## src/rtl/iic_slave_regs.sv

```systemverilog
// I2C target with 7-bit addressing and a one-byte register pointer, oversampled on clk.
// Define IIC_SLAVE_AUTOINC_EN to advance the pointer after each write and each ACKed read byte.
`timescale 1ns/1ps

module iic_slave_regs #(
  parameter logic [6:0] SLAVE_ADDR  = 7'h3C,
  parameter int         SYNC_STAGES = 2
) (
  input  logic       clk,
  input  logic       Rst,
  input  logic       IIC_SCL,
  input  logic       IIC_SDA_In,
  output logic       SDA_Dir,
  output logic       SDA_Out,
  output logic [7:0] Reg_Addr,
  output logic       Reg_Wr,
  output logic [7:0] Reg_Wdata,
  output logic       Reg_Rd,
  input  logic [7:0] Reg_Rdata,
  output logic       IIC_Busy
);

`ifdef IIC_SLAVE_AUTOINC_EN
  localparam bit AUTOINC = 1'b1;
`else
  localparam bit AUTOINC = 1'b0;
`endif

  typedef enum logic [3:0] {
    ST_IDLE,
    ST_ADDR,
    ST_ADDR_ACK,
    ST_REG,
    ST_REG_ACK,
    ST_WDATA,
    ST_WDATA_ACK,
    ST_RDATA,
    ST_RDATA_ACK,
    ST_WAIT
  } state_t;

  state_t                 state;
  logic [SYNC_STAGES-1:0] scl_sync;
  logic [SYNC_STAGES-1:0] sda_sync;
  logic                   scl_q;
  logic                   sda_q;
  logic                   scl_s;
  logic                   sda_s;
  logic                   scl_rise;
  logic                   scl_fall;
  logic                   start_det;
  logic                   stop_det;
  logic [7:0]             shift;
  logic [7:0]             rx_byte;
  logic [2:0]             bit_cnt;
  logic                   is_read;
  logic                   rd_acked;
  logic                   rd_load;

  // Open-drain emulation: the pad only ever pulls low.
  assign SDA_Out = 1'b0;

  // NOTE: async reset with non-blocking updates keeps every flop in one consistent step;
  // synchronizers reset to 1 (idle bus) so release from reset creates no false START.
  always_ff @(posedge clk or negedge Rst) begin
    if (!Rst) begin
      scl_sync <= '1;
      sda_sync <= '1;
      scl_q    <= 1'b1;
      sda_q    <= 1'b1;
    end else begin
      scl_sync <= {scl_sync[SYNC_STAGES-2:0], IIC_SCL};
      sda_sync <= {sda_sync[SYNC_STAGES-2:0], IIC_SDA_In};
      scl_q    <= scl_s;
      sda_q    <= sda_s;
    end
  end

  assign scl_s     = scl_sync[SYNC_STAGES-1];
  assign sda_s     = sda_sync[SYNC_STAGES-1];
  assign scl_rise  = scl_s & ~scl_q;
  assign scl_fall  = ~scl_s & scl_q;
  assign start_det = scl_s & scl_q & sda_q & ~sda_s;
  assign stop_det  = scl_s & scl_q & ~sda_q & sda_s;
  assign rx_byte   = {shift[6:0], sda_s};

  always_ff @(posedge clk or negedge Rst) begin
    if (!Rst) begin
      state     <= ST_IDLE;
      SDA_Dir   <= 1'b0;
      Reg_Addr  <= 8'h00;
      Reg_Wr    <= 1'b0;
      Reg_Wdata <= 8'h00;
      Reg_Rd    <= 1'b0;
      IIC_Busy  <= 1'b0;
      shift     <= 8'h00;
      bit_cnt   <= 3'd0;
      is_read   <= 1'b0;
      rd_acked  <= 1'b0;
      rd_load   <= 1'b0;
    end else begin
      Reg_Wr  <= 1'b0;
      Reg_Rd  <= 1'b0;
      rd_load <= Reg_Rd;

      if (AUTOINC && Reg_Wr) begin
        Reg_Addr <= Reg_Addr + 8'd1;
      end

      if (stop_det) begin
        state    <= ST_IDLE;
        SDA_Dir  <= 1'b0;
        IIC_Busy <= 1'b0;
      end else if (start_det) begin
        state    <= ST_ADDR;
        bit_cnt  <= 3'd0;
        SDA_Dir  <= 1'b0;
        IIC_Busy <= 1'b0;
      end else begin
        case (state)
          ST_ADDR: begin
            if (scl_rise) begin
              shift   <= rx_byte;
              bit_cnt <= bit_cnt + 3'd1;
              if (bit_cnt == 3'd7) begin
                if (shift[6:0] == SLAVE_ADDR) begin
                  state    <= ST_ADDR_ACK;
                  IIC_Busy <= 1'b1;
                  is_read  <= sda_s;
                  Reg_Rd   <= sda_s;
                end else begin
                  state <= ST_WAIT;
                end
              end
            end
          end

          // Each ACK slot: first SCL fall starts driving low, the next one ends the slot.
          ST_ADDR_ACK: begin
            if (scl_fall) begin
              if (!SDA_Dir) begin
                SDA_Dir <= 1'b1;
              end else begin
                bit_cnt <= 3'd0;
                if (is_read) begin
                  state   <= ST_RDATA;
                  SDA_Dir <= ~shift[7];
                end else begin
                  state   <= ST_REG;
                  SDA_Dir <= 1'b0;
                end
              end
            end
          end

          ST_REG: begin
            if (scl_rise) begin
              shift   <= rx_byte;
              bit_cnt <= bit_cnt + 3'd1;
              if (bit_cnt == 3'd7) begin
                Reg_Addr <= rx_byte;
                state    <= ST_REG_ACK;
              end
            end
          end

          ST_REG_ACK, ST_WDATA_ACK: begin
            if (scl_fall) begin
              if (!SDA_Dir) begin
                SDA_Dir <= 1'b1;
              end else begin
                SDA_Dir <= 1'b0;
                bit_cnt <= 3'd0;
                state   <= ST_WDATA;
              end
            end
          end

          ST_WDATA: begin
            if (scl_rise) begin
              shift   <= rx_byte;
              bit_cnt <= bit_cnt + 3'd1;
              if (bit_cnt == 3'd7) begin
                Reg_Wdata <= rx_byte;
                Reg_Wr    <= 1'b1;
                state     <= ST_WDATA_ACK;
              end
            end
          end

          // Drive low for a 0 bit, release for a 1; the shift register moves on each SCL fall.
          ST_RDATA: begin
            if (scl_fall) begin
              shift <= {shift[6:0], 1'b0};
              if (bit_cnt == 3'd7) begin
                SDA_Dir  <= 1'b0;
                rd_acked <= 1'b0;
                state    <= ST_RDATA_ACK;
              end else begin
                SDA_Dir <= ~shift[6];
                bit_cnt <= bit_cnt + 3'd1;
              end
            end
          end

          ST_RDATA_ACK: begin
            if (scl_rise) begin
              if (!sda_s) begin
                rd_acked <= 1'b1;
                Reg_Rd   <= 1'b1;
                if (AUTOINC) begin
                  Reg_Addr <= Reg_Addr + 8'd1;
                end
              end else begin
                state <= ST_WAIT;
              end
            end else if (scl_fall && rd_acked) begin
              bit_cnt <= 3'd0;
              SDA_Dir <= ~shift[7];
              state   <= ST_RDATA;
            end
          end

          default: ;
        endcase
      end

      // Read data arrives the clk after Reg_Rd and becomes the next byte to send.
      if (rd_load) begin
        shift <= Reg_Rdata;
      end
    end
  end

endmodule

```

## config.mk

```make
export PLATFORM = asap7
export DESIGN_NAME = iic_slave_regs
export DESIGN_NICKNAME = d
export VERILOG_FILES = /design/src/rtl/iic_slave_regs.sv
export SDC_FILE = /design/constraint.sdc
export NUM_CORES = 1
export LEC_CHECK = 0
export ABC_AREA = 1
export BUFFER_PORTS_ARGS = -buffer_cell BUFx2_ASAP7_75t_R
export CELL_PAD_IN_SITES_DETAIL_PLACEMENT = 0
export CELL_PAD_IN_SITES_GLOBAL_PLACEMENT = 1
export CORE_MARGIN = 1.2
export CORE_UTILIZATION = 43
export CORNER = BC
export DETAILED_ROUTE_END_ITERATION = 10
export PLACE_DENSITY_LB_ADDON = 0.1
export SYNTH_ARGS = -nofsm -noshare
export SYNTH_HDL_FRONTEND = slang
export SYNTH_SLANG_ARGS = --single-unit
```

## constraint.sdc

```tcl
# times in ps, capacitances in fF
create_clock -name clk -period 200 [get_ports clk]
set_clock_uncertainty 10 [all_clocks]
set_input_delay 20 -clock clk [delete_from_list [all_inputs] [get_ports clk]]
set_output_delay 20 -clock clk [all_outputs]
set_load 2 [all_outputs]
```

==> results of run 1 <==
[cells by family (layout without fill, tap and decap cells)]
group,after synthesis,in the layout,synth area share [%]
buffers and inverters,63,197,8.79
and+or+nand+nor,134,136,32.0
DFF,44,44,39.8
other,2,45,0.209
AOI/OAI and AO/OA,72,72,19.2
[where the power goes]
| group | internal [W] | switching, W |
|---|---|---|
| Combinational | 0.000634 | 0.000742 |
| Clock | 0.0000487 | 0.000118 |
| Sequential | 0.000385 | 0.0000528 |
| Total | 0.00107 | 0.000913 |
[area by class of cell]
cell class	count	area, um2	share of cell area (%)
timing repair buffer	140	11.9	20.4
clock buffer	6	0.437	0.752
tap	72	2.10	3.61
clock inverter	2	0.190	0.326
tie	45	1.97	3.38
multi-input combinational	208	22.5	38.7
sequential	44	16.7	28.7
inverter	49	2.42	4.16
[through the flow]
step	power (W)	instance area (um2)
detailed placement	0.00168	53.1
global route	0.00206	58.2
floorplan	0.00133	44.2
finish	0.00198	58.2
CTS	0.00193	57.1
global placement	0.00168	53.1
[state kept, by name, summed over array words and instances, names as in the netlist, 2 cells and up]
register / count
Reg_Addr: 8
Reg_Wdata: 8
bit_cnt: 3
scl_sync: 2
sda_sync: 2
shift: 8
state: 4
[cells in the mapped netlist, drive strengths merged]
library cell	n
OAI21	20
NAND2	55
INV	49
AOI22	8
NOR2	57
TIEHI	1
AOI211	2
BUF	14
OAI22	1
AND2	3
TIELO	1
AND3	5
AND4	2
AO21	18
DFFASRHQN	44
NOR3	4
NAND3	5
OR4	2
OA21	13
AOI21	10
OR2	1
[timing repair]
| item | CTS | global route |
|---|---|---|
| setup buffers | 8 | 9 |
| cloned | 3 | 0 |
| endpoints found under the setup margin | 32 | 31 |
| hold endpoints to repair | 31 | 2 |
| hold buffers | 25 | 2 |
| pin swaps | 11 | 12 |
| resized for setup | 11 | 3 |
[path summary, 6_finish.rpt]
kind                            cells after the start                    end                   from  slack, ps
worst max-delay path                                9   shift[6]$_DFFE_PN0P_   state[3]$_DFFE_PN0P_        -19
worst min-delay path                                5   shift[1]$_DFFE_PN0P_           Reg_Rdata[1]          1
worst max register to register                      9   shift[6]$_DFFE_PN0P_   state[3]$_DFFE_PN0P_        -19
worst min register to register                      1  scl_sync[1]$_DFF_PN1_  scl_sync[0]$_DFF_PN1_         20
max in group asynchronous                           5   rd_acked$_DFFE_PN0P_                    Rst        126
min in group asynchronous                           4  scl_sync[0]$_DFF_PN1_                    Rst          3
[layout by cell type, fill, tap and decap left out, types with 15 or more instances in the layout]
cell         netlist  final
NOR2x1            49     42
OAI21x1           20     20
TIEHIx1            1     44
BUFx3              3     73
NAND2x1           47     42
BUFx2              7     65
AO21x1            18     18
NOR2x2             8     15
INVx1             42     40
DFFASRHQNx1       44     44
[worst max-delay path, stage by stage, from the launching register on]
cell         delay (ps)
DFFASRHQNx1          52
BUFx3                20
INVx4                 8
NOR2x2               13
NAND2x2              17
OA21x2               25
NOR2x2               14
NOR2x2               14
INVx2                17
OAI21x1              12
[per-layer routing]
metal,global-route usage [%],up-vias,wire length [um]
M1,-,1297,-
M2,16.7,1784,357
M3,16.2,104,457
M4,1.40,26,34
M5,1.80,0,28
M6,0,0,0
M7,0,-,0
==> metrics.txt, run 1 <==
DRC Markers 0; Core ar. 95.5 um2; Setup CP Type flip-flop to flip-flop; average wire per standard cell 1.55 um; drt via density 5.67; number of global-route vias before repair 3130; synth warn 1; largest net degree at the start of global routing 23; placed cell count 513; Required @ worst endpoint 218 ps; drt total wl 877 um; first-pass GRT wire length 1.47 mm; final hold vios 0; Mean Syn Cell Area 0.133 um2; final design utilization 60.9%; failing checks negative setup slack; later-pin clock latency in the skew report 42 ps; starting density of the core around 44%; worst hold path class input port to flip-flop; CTS tree built; RSZ-0062 raised after global routing yes; count of final setup violators 24; Yosys reg bits 44; hold_ws 1.11 ps; relative slew slack ~75%; fmax ~4600 MHz; synthesized cell area 41.9 um2; Starting DRT DRC Count 39; DPL Wire Length 663 um; VDD IR max 12.3 mV; Fillers 538; max cap viols 0; diodes inserted 0; share of layout cells above drive strength 1 approximately two fifths; crit-path max FO 6; Worst setup SP type flip-flop; leakage 33.4 nW; Num CTS Buffers 5; Final Slew Violations 0; final antenna-violating net count 0; final net count 505; count of clock tree sinks 44; final period utilization 110%; GRT Resource Usage Total 7.46%; H-tree levels 2; post-synth cell types 30; # IOs 33; worst slack, placed -13.3 ps; Syn Inst Count approximately 320; Worst Setup Slack, final -19.1 ps; main area contributors after synthesis DFFASRHQNx1 40%, NOR2x1 10%, NAND2x1 9.8%; row count 36; crit path DAT 237 ps; die width 12.3 um; Critical Path Sink Type flip-flop; clk buf depth 2; Worst Tran Pin Value 78.6 ps; via count 3211; Die Area 151 um2; Port Buffers 31; minimum clock period around 220 ps; area share of the largest cell type after synthesis 39.8%; status finished, violations left; leading area contributor after synthesis DFFASRHQNx1; CTS Root Cell BUFx2; Die Y 12.3 um; Cell Count, Final, Fillers Out about 570; setup tns final -276 ps; Area Overhead vs Synth 38.7%; Seq/Total Area, Yosys between 30% and 40%; CTS clock-pin slew for the worst setup and hold paths 34 ps; PD cells 34000 nW/um2; Final Wtd Congestion between 0.6 and 0.7; total global routing overflow 0; first drt pass iteration count 4
Note: power is estimated with default switching activity, not from simulation.
==> run 2: changes to the inputs <==
Settings changed: MAX_ROUTING_LAYER set to M5.
==> run 2 against run 1 <==
Design area decreased by 0.13%. Combinational power about the same. The flow still finishes with violations (negative setup slack). Critical endpoint is now Reg_Addr[6]$_DFFE_PN0P_. Worst hold slack improved by 1.2 ps. Largest power group unchanged. Sequential power about the same.
==> metrics.txt, run 2 (synthesis results as in run 1) <==
VDD IR max 12.2 mV (-0.86%); crit path DAT 235 ps (-2 ps); diodes inserted 0 (unchanged); most frequent cells in the layout 72 x BUFx3, 63 x BUFx2, 44 x DFFASRHQNx1, 44 x TIEHIx1, 43 x NAND2x1; Worst Setup Slack, final -15.8 ps (+3.26 ps); Required @ worst endpoint 219 ps (about the same); Setup CP Type flip-flop to flip-flop; final net count 503 (-0.40%); average wire per standard cell 1.56 um (+0.58%); final period utilization 108% (-1.6 points); Flop pwr share 22.2% (about the same); Sw Share 46.0% (-0.11 points); CTS tree built; drt total wl 879 um (+0.23%); routing usage on M4 1.30% (-0.11 points); final hold vios 0 (unchanged); crit-path max FO 8 (+2); CTS Root Cell BUFx2; Slowest-stage cell, CP DFFASRHQNx1; Final Wtd Congestion 0.681 (+13%); row count 36 (unchanged); status finished, violations left; global-route layer with the greatest usage M2; count of clock tree sinks 44 (unchanged); minimum clock period 216 ps (-3.26 ps); DRC Markers 0 (unchanged); clock power share 9.2% (+0.8 points); first-pass GRT wire length 1.48 mm (+0.48%); H-tree levels 2 (unchanged); Starting DRT DRC Count 37 (-5.1%); Core ar. 95.5 um2 (unchanged); most numerous cell on the critical path BUFx6f; Area Overhead vs Synth 38.5%; Num CTS Buffers 5 (unchanged); Final Slew Violations 0 (unchanged); M2 usage 17.3% (+0.63 points); PD cells 33900 nW/um2 (-0.42%); clk buf depth 2 (unchanged); Die Y 12.3 um (unchanged); M3 usage 15.9% (-0.22 points); internal power 0.00106 W (-0.34%); Net Switching 0.000906 W (-0.78%); final antenna-violating net count 0 (unchanged); CTS clock-pin slew for the worst setup and hold paths 32 ps (about the same); Die Area 151 um2 (unchanged); worst hold path class input port to flip-flop; critical-path cell list BUFx6f > NOR2x2 > NAND2x1 > BUFx3 > OR4x1 > BUFx6f > NOR2x1 > AO21x1; combinational power share 68.6% (-0.9 points); largest net degree at the start of global routing 23 (unchanged); # IOs 33 (unchanged); Largest regs Reg_Addr (8), Reg_Wdata (8), shift (8); Worst setup SP type flip-flop; drt via density 5.63 (-0.74%); starting density of the core 43.9% (unchanged); first drt pass iteration count 2 (-2); CP top delay family simple AND/OR/NAND/NOR gates; leakage 33.4 nW (about the same); Critical Path Sink Type flip-flop; failing checks negative setup slack; max cap viols 0 (unchanged); relative slew slack 75.3% (-0.17 points); later-pin clock latency in the skew report 41 ps (about the same); crit path buf inv count 3 (unchanged); die width 12.3 um (unchanged); share of layout cells above drive strength 1 41.3% (about the same); Port Buffers 31 (unchanged); count of final setup violators 25 (+4.2%); GRT Resource Usage Total 9.81% (+2.4 points); placed cell count 512 (-0.19%); worst slack, placed -12.2 ps (+1.10 ps); most common library cell in the layout ignoring fill and taps BUFx3; fmax 4630 MHz (+1.5%); peak per-stage delay on the critical path 58 ps (+6 ps); total global routing overflow 0 (unchanged); Cell Count, Final, Fillers Out 564 (-0.35%); number of global-route vias before repair 3074 (-1.8%); final design utilization 60.8% (-0.076 points); RSZ-0062 raised after global routing yes; DPL Wire Length 651 um (-1.9%); Worst Tran Pin Value 79.1 ps (+0.542 ps); via count 3176 (-1.1%)
## run 2: metrics by stage
step | power (W) | hold slack [ps] | cell area (um2) | setup TNS (ps)
after floorplan | 0.00133 | -15.8 | 44.2 | -254
after global placement | 0.00168 | 11.1 | 53.0 | -184
after detailed placement | 0.00168 | 11.1 | 53.0 | -202
after CTS | 0.00193 | 0.193 | 56.7 | -201
after global routing | 0.00205 | 0.404 | 58.1 | -497
final | 0.00197 | 2.33 | 58.1 | -318
## run 2: per-layer routing
layer,up-vias,routed length (um)
M7,-,0
M3,105,452
M5,0,28
M6,0,0
M2,1754,359
M1,1293,-
M4,24,38
## run 2: worst min-delay path, cell delays in order
cell and delay (ps):
BUFx2 11, BUFx2 12, BUFx2 13, AOI22x1 8, OAI21x1 5
## run 2: final timing paths
path,from,end,slack (ps),depth (start not counted)
worst min register to register,scl_sync[0]$_DFF_PN1_,scl_sync[1]$_DFF_PN1_,21,1
worst max register to register,state[0]$_DFFE_PN0P_,Reg_Addr[6]$_DFFE_PN0P_,-16,8
worst min-delay path,Reg_Rdata[3],shift[3]$_DFFE_PN0P_,2,5
worst max-delay path,state[0]$_DFFE_PN0P_,Reg_Addr[6]$_DFFE_PN0P_,-16,8
min in group asynchronous,Rst,scl_q$_DFF_PN1_,3,4
max in group asynchronous,Rst,rd_acked$_DFFE_PN0P_,125,5
## run 2: cell type report
| class | instances | area [um2] |
|---|---|---|
| Clock buffer | 6 | 0.539 |
| Clock inverter | 2 | 0.175 |
| Tap cell | 72 | 2.10 |
| Multi-Input combinational cell | 208 | 22.5 |
| Inverter | 49 | 2.45 |
| Sequential cell | 44 | 16.7 |
| Tie cell | 45 | 1.97 |
| Timing Repair Buffer | 138 | 11.7 |
| Fill cell | 551 | 37.4 |
## run 2: timing repair
item,CTS,global route
pin swaps,6,11
hold buffers,25,1
setup buffers,6,9
hold endpoints to repair,31,1
gates cloned,2,1
endpoints found under the setup margin,31,32
resized for setup,8,8
## run 2: power by group through the flow
stage / logic, W / registers (W) / clock network (W)
4_1_cts: 0.00130 / 0.000438 / 0.000188
5_1_grt: 0.00141 / 0.000443 / 0.000195
6_report: 0.00135 / 0.000437 / 0.000181
3_5_place_dp: 0.00123 / 0.000451 / 0
3_3_place_gp: 0.00122 / 0.000450 / 0
2_1_floorplan: 0.000886 / 0.000448 / 0
==> run 3: changes to the inputs <==
Settings changed: ABC_AREA 1 to 0, CORE_UTILIZATION 43 to 51.
Clock period 200 ps to 250 ps, I/O delays scaled along.
==> run 3 against run 2 <==
The run now ends clean. Clock-buffer cell count is 1 higher. Sequential share of layout area is 9.2 points higher. Worst setup slack better by 27 ps. First-iteration DRC count is 89% higher. Fmax is 9.6% lower. Cell count is 26% lower. Global-route usage is 0.27 points higher. Flip-flop and latch count stayed put. Worst hold slack better by 3.6 ps. Largest power group unchanged. Highest routed layer unchanged.
==> metrics.txt, run 3 <==
Power Total 0.000963 W (-51%); Final Slew Violations 0 (unchanged); RSZ-0062 raised after global routing no; via count 2625 (-17%); compound-cell area share of the yosys netlist 22.1% (+2.9 points); die width 10.8 um (-12%); Multi-input gate area 15.9 um2 (-29%); Die Area 117 um2 (-22%); drt via density 6.26 (+11%); GRT Resource Usage Total 10.1% (+0.27 points); Simple-Gate Fraction of Synth Area 21.1% (-11 points); setup tns final 0 ps (+318 ps); CTS tree built; placed inst area 41.5 um2 (-22%); VDD IR max 5.03 mV (-59%); DRC Markers 0 (unchanged); Yosys reg bits 44 (unchanged); top-count cell post-synth DFFASRHQNx1; synth warn 1 (unchanged); design area 43.9 um2 (-24%); final period utilization 95.5% (-12 points); leading area contributor after synthesis DFFASRHQNx1; crit-path max FO 8 (unchanged); final hold vios 0 (unchanged); Area Overhead vs Synth 21.9%; leakage 22.3 nW (-33%); relative slew slack 54.5% (-21 points); Worst setup SP type flip-flop; crit path DAT 256 ps (+21 ps); largest net degree at the start of global routing 45 (+96%); CTS clock-pin slew for the worst setup and hold paths 30 ps (-2 ps); diodes inserted 0 (unchanged); later-pin clock latency in the skew report 41 ps (about the same); register area 16.7 um2 (unchanged); fmax 4190 MHz (-9.6%); count of clock tree sinks 44 (unchanged); share of layout cells above drive strength 1 37.3% (-3.9 points); Port Buffers 31 (unchanged); first drt pass iteration count 3 (+1); clk buf depth 2 (unchanged); status finished clean; final antenna-violating net count 0 (unchanged); main area contributors after synthesis DFFASRHQNx1 46%, NAND2x1 6.8%, OA21x2 6.5%; Fillers 390 (-29%); CTS Root Cell BUFx2; Syn Inst Count 257 (-18%); adder-cell share of the synthesized area 0% (unchanged); area share of the largest cell type after synthesis 46.3% (+6.5 points); most instantiated cells after synthesis 44 x DFFASRHQNx1, 39 x INVx1, 28 x NAND2x1; total global routing overflow 0 (unchanged); postcts setup bufs 0 (-6); Die Y 10.8 um (-12%); first-pass GRT wire length 1.15 mm (-22%); average wire per standard cell 1.63 um (+4.9%); Worst Tran Pin Value 146 ps (+66.6 ps); top_reg_cell synth DFFASRHQNx1; cts repair resizes 0 (-8); synthesized cell area 36.1 um2 (-14%); most frequent cells in the layout 60 x BUFx2, 44 x DFFASRHQNx1, 44 x TIEHIx1; # IOs 33 (unchanged); critical-path cell list NOR2x1 > AND3x1 > AO222x2 > AO22x2 > OR5x1 > OAI21x1; count of final setup violators 0 (-100%); row count 30 (-17%); Largest regs Reg_Addr (8), Reg_Wdata (8), shift (8); worst hold path class input port to flip-flop; Setup CP Type flip-flop to flip-flop; post-synth cell types 41 (+37%); drt total wl 685 um (-22%); crit path buf inv count 0 (-3); final design utilization 65.2% (+4.4 points); Final Wtd Congestion 0.578 (-15%); peak per-stage delay on the critical path 66 ps (+8 ps); DPL Wire Length 516 um (-21%); PD cells 21900 nW/um2 (-35%); Seq/Total Area, Yosys 46.3% (+6.5 points); Starting DRT DRC Count 70 (+89%); Required @ worst endpoint 267 ps (+48 ps); max cap viols 0 (unchanged); Critical Path Sink Type flip-flop; Slowest-stage cell, CP DFFASRHQNx1; post-synthesis xor/xnor area fraction 0.890% (+0.89 points); starting density of the core 53.5% (+9.6 points); minimum clock period 239 ps (+23.0 ps); CP top delay family simple AND/OR/NAND/NOR gates; final net count 370 (-26%); hold_ws 5.88 ps (+3.56 ps); Mean Syn Cell Area 0.140 um2 (+5.4%); number of global-route vias before repair 2467 (-20%); Core ar. 67.4 um2 (-29%); Async SR Flop Fraction 100% (unchanged); most common library cell in the layout ignoring fill and taps BUFx2; Num CTS Buffers 5 (unchanged); largest family of logic cells by synthesized area compound AO/OA/AOI/OAI gates; H-tree levels 2 (unchanged)
run 3: cell count changes in the layout (fill, tap and decap cells not counted), sizes merged, moves of 8 or more:
cell and delta:
OA211 +11, OR3 +14, BUF -72, NAND2 -26
OA21 +10, OAI21 -12, NOR2 -53, AOI21 -8
run 3: path summary, 6_finish.rpt:
kind	cells past startpoint	slack (ps)	startpoint	to
max in group asynchronous	2	164	Rst	sda_q$_DFF_PN1_
worst min-delay path	4	6	Reg_Rdata[7]	shift[7]$_DFFE_PN0P_
worst max register to register	6	11	state[2]$_DFFE_PN0P_	bit_cnt[2]$_DFFE_PN0P_
worst min register to register	1	22	sda_sync[0]$_DFF_PN1_	sda_sync[1]$_DFF_PN1_
worst max-delay path	6	11	state[2]$_DFFE_PN0P_	bit_cnt[2]$_DFFE_PN0P_
min in group asynchronous	2	10	Rst	state[0]$_DFFE_PN0P_
run 3: cells by family after synthesis:
kind of cell | count (synthesis)
AO/OA/AOI/OAI | 71
XOR/XNOR | 2
buffers and inverters | 57
flip-flops | 44
other | 2
AND/OR/NAND/NOR | 81
run 3: routing by layer:
metal  track usage [%]  share of wire [%]  wire (um)  vias up
M7                   -                  0          0        -
M6                   -                  0          0        0
M5                1.65                2.3         16        0
M4                2.23                 10         69       21
M3                15.4                 49        333      156
M2                18.4                 39        265     1426
M1                   -                  -          -     1022
run 3: timing repair:
action | CTS | global route
endpoints found under the hold margin | 10 | 7
endpoints found under the setup margin | 0 | 0
hold buffers | 22 | 1
run 3: layout make-up:
class	instances	area share, %
sequential	44	38.0
multi-input combinational	154	36.2
timing repair buffer	65	11.1
inverter	43	4.55
tie	45	4.48
tap	60	3.98
clock buffer	7	1.53
clock inverter	1	0.166
run 3: where the power goes:
part	internal, W	switching [W]	leakage [nW]	total [W]
Clock	0.0000616	0.0000855	0.538	0.000147
Combinational	0.000234	0.000242	17.0	0.000476
Sequential	0.000266	0.0000739	4.75	0.000340
Total	0.000562	0.000401	22.3	0.000963
run 3: tightest hold or removal path, cell delays in order:
cell	delay, ps
BUFx2	10
BUFx2	12
BUFx2	12
AO21x1	13
run 3: stage by stage:
stage,std cells,setup slack [ps]
CTS,418,11.3
finish,419,11.2
floorplan,300,27.5
detailed placement,388,16.7
global route,419,3.53
global placement,388,19.4
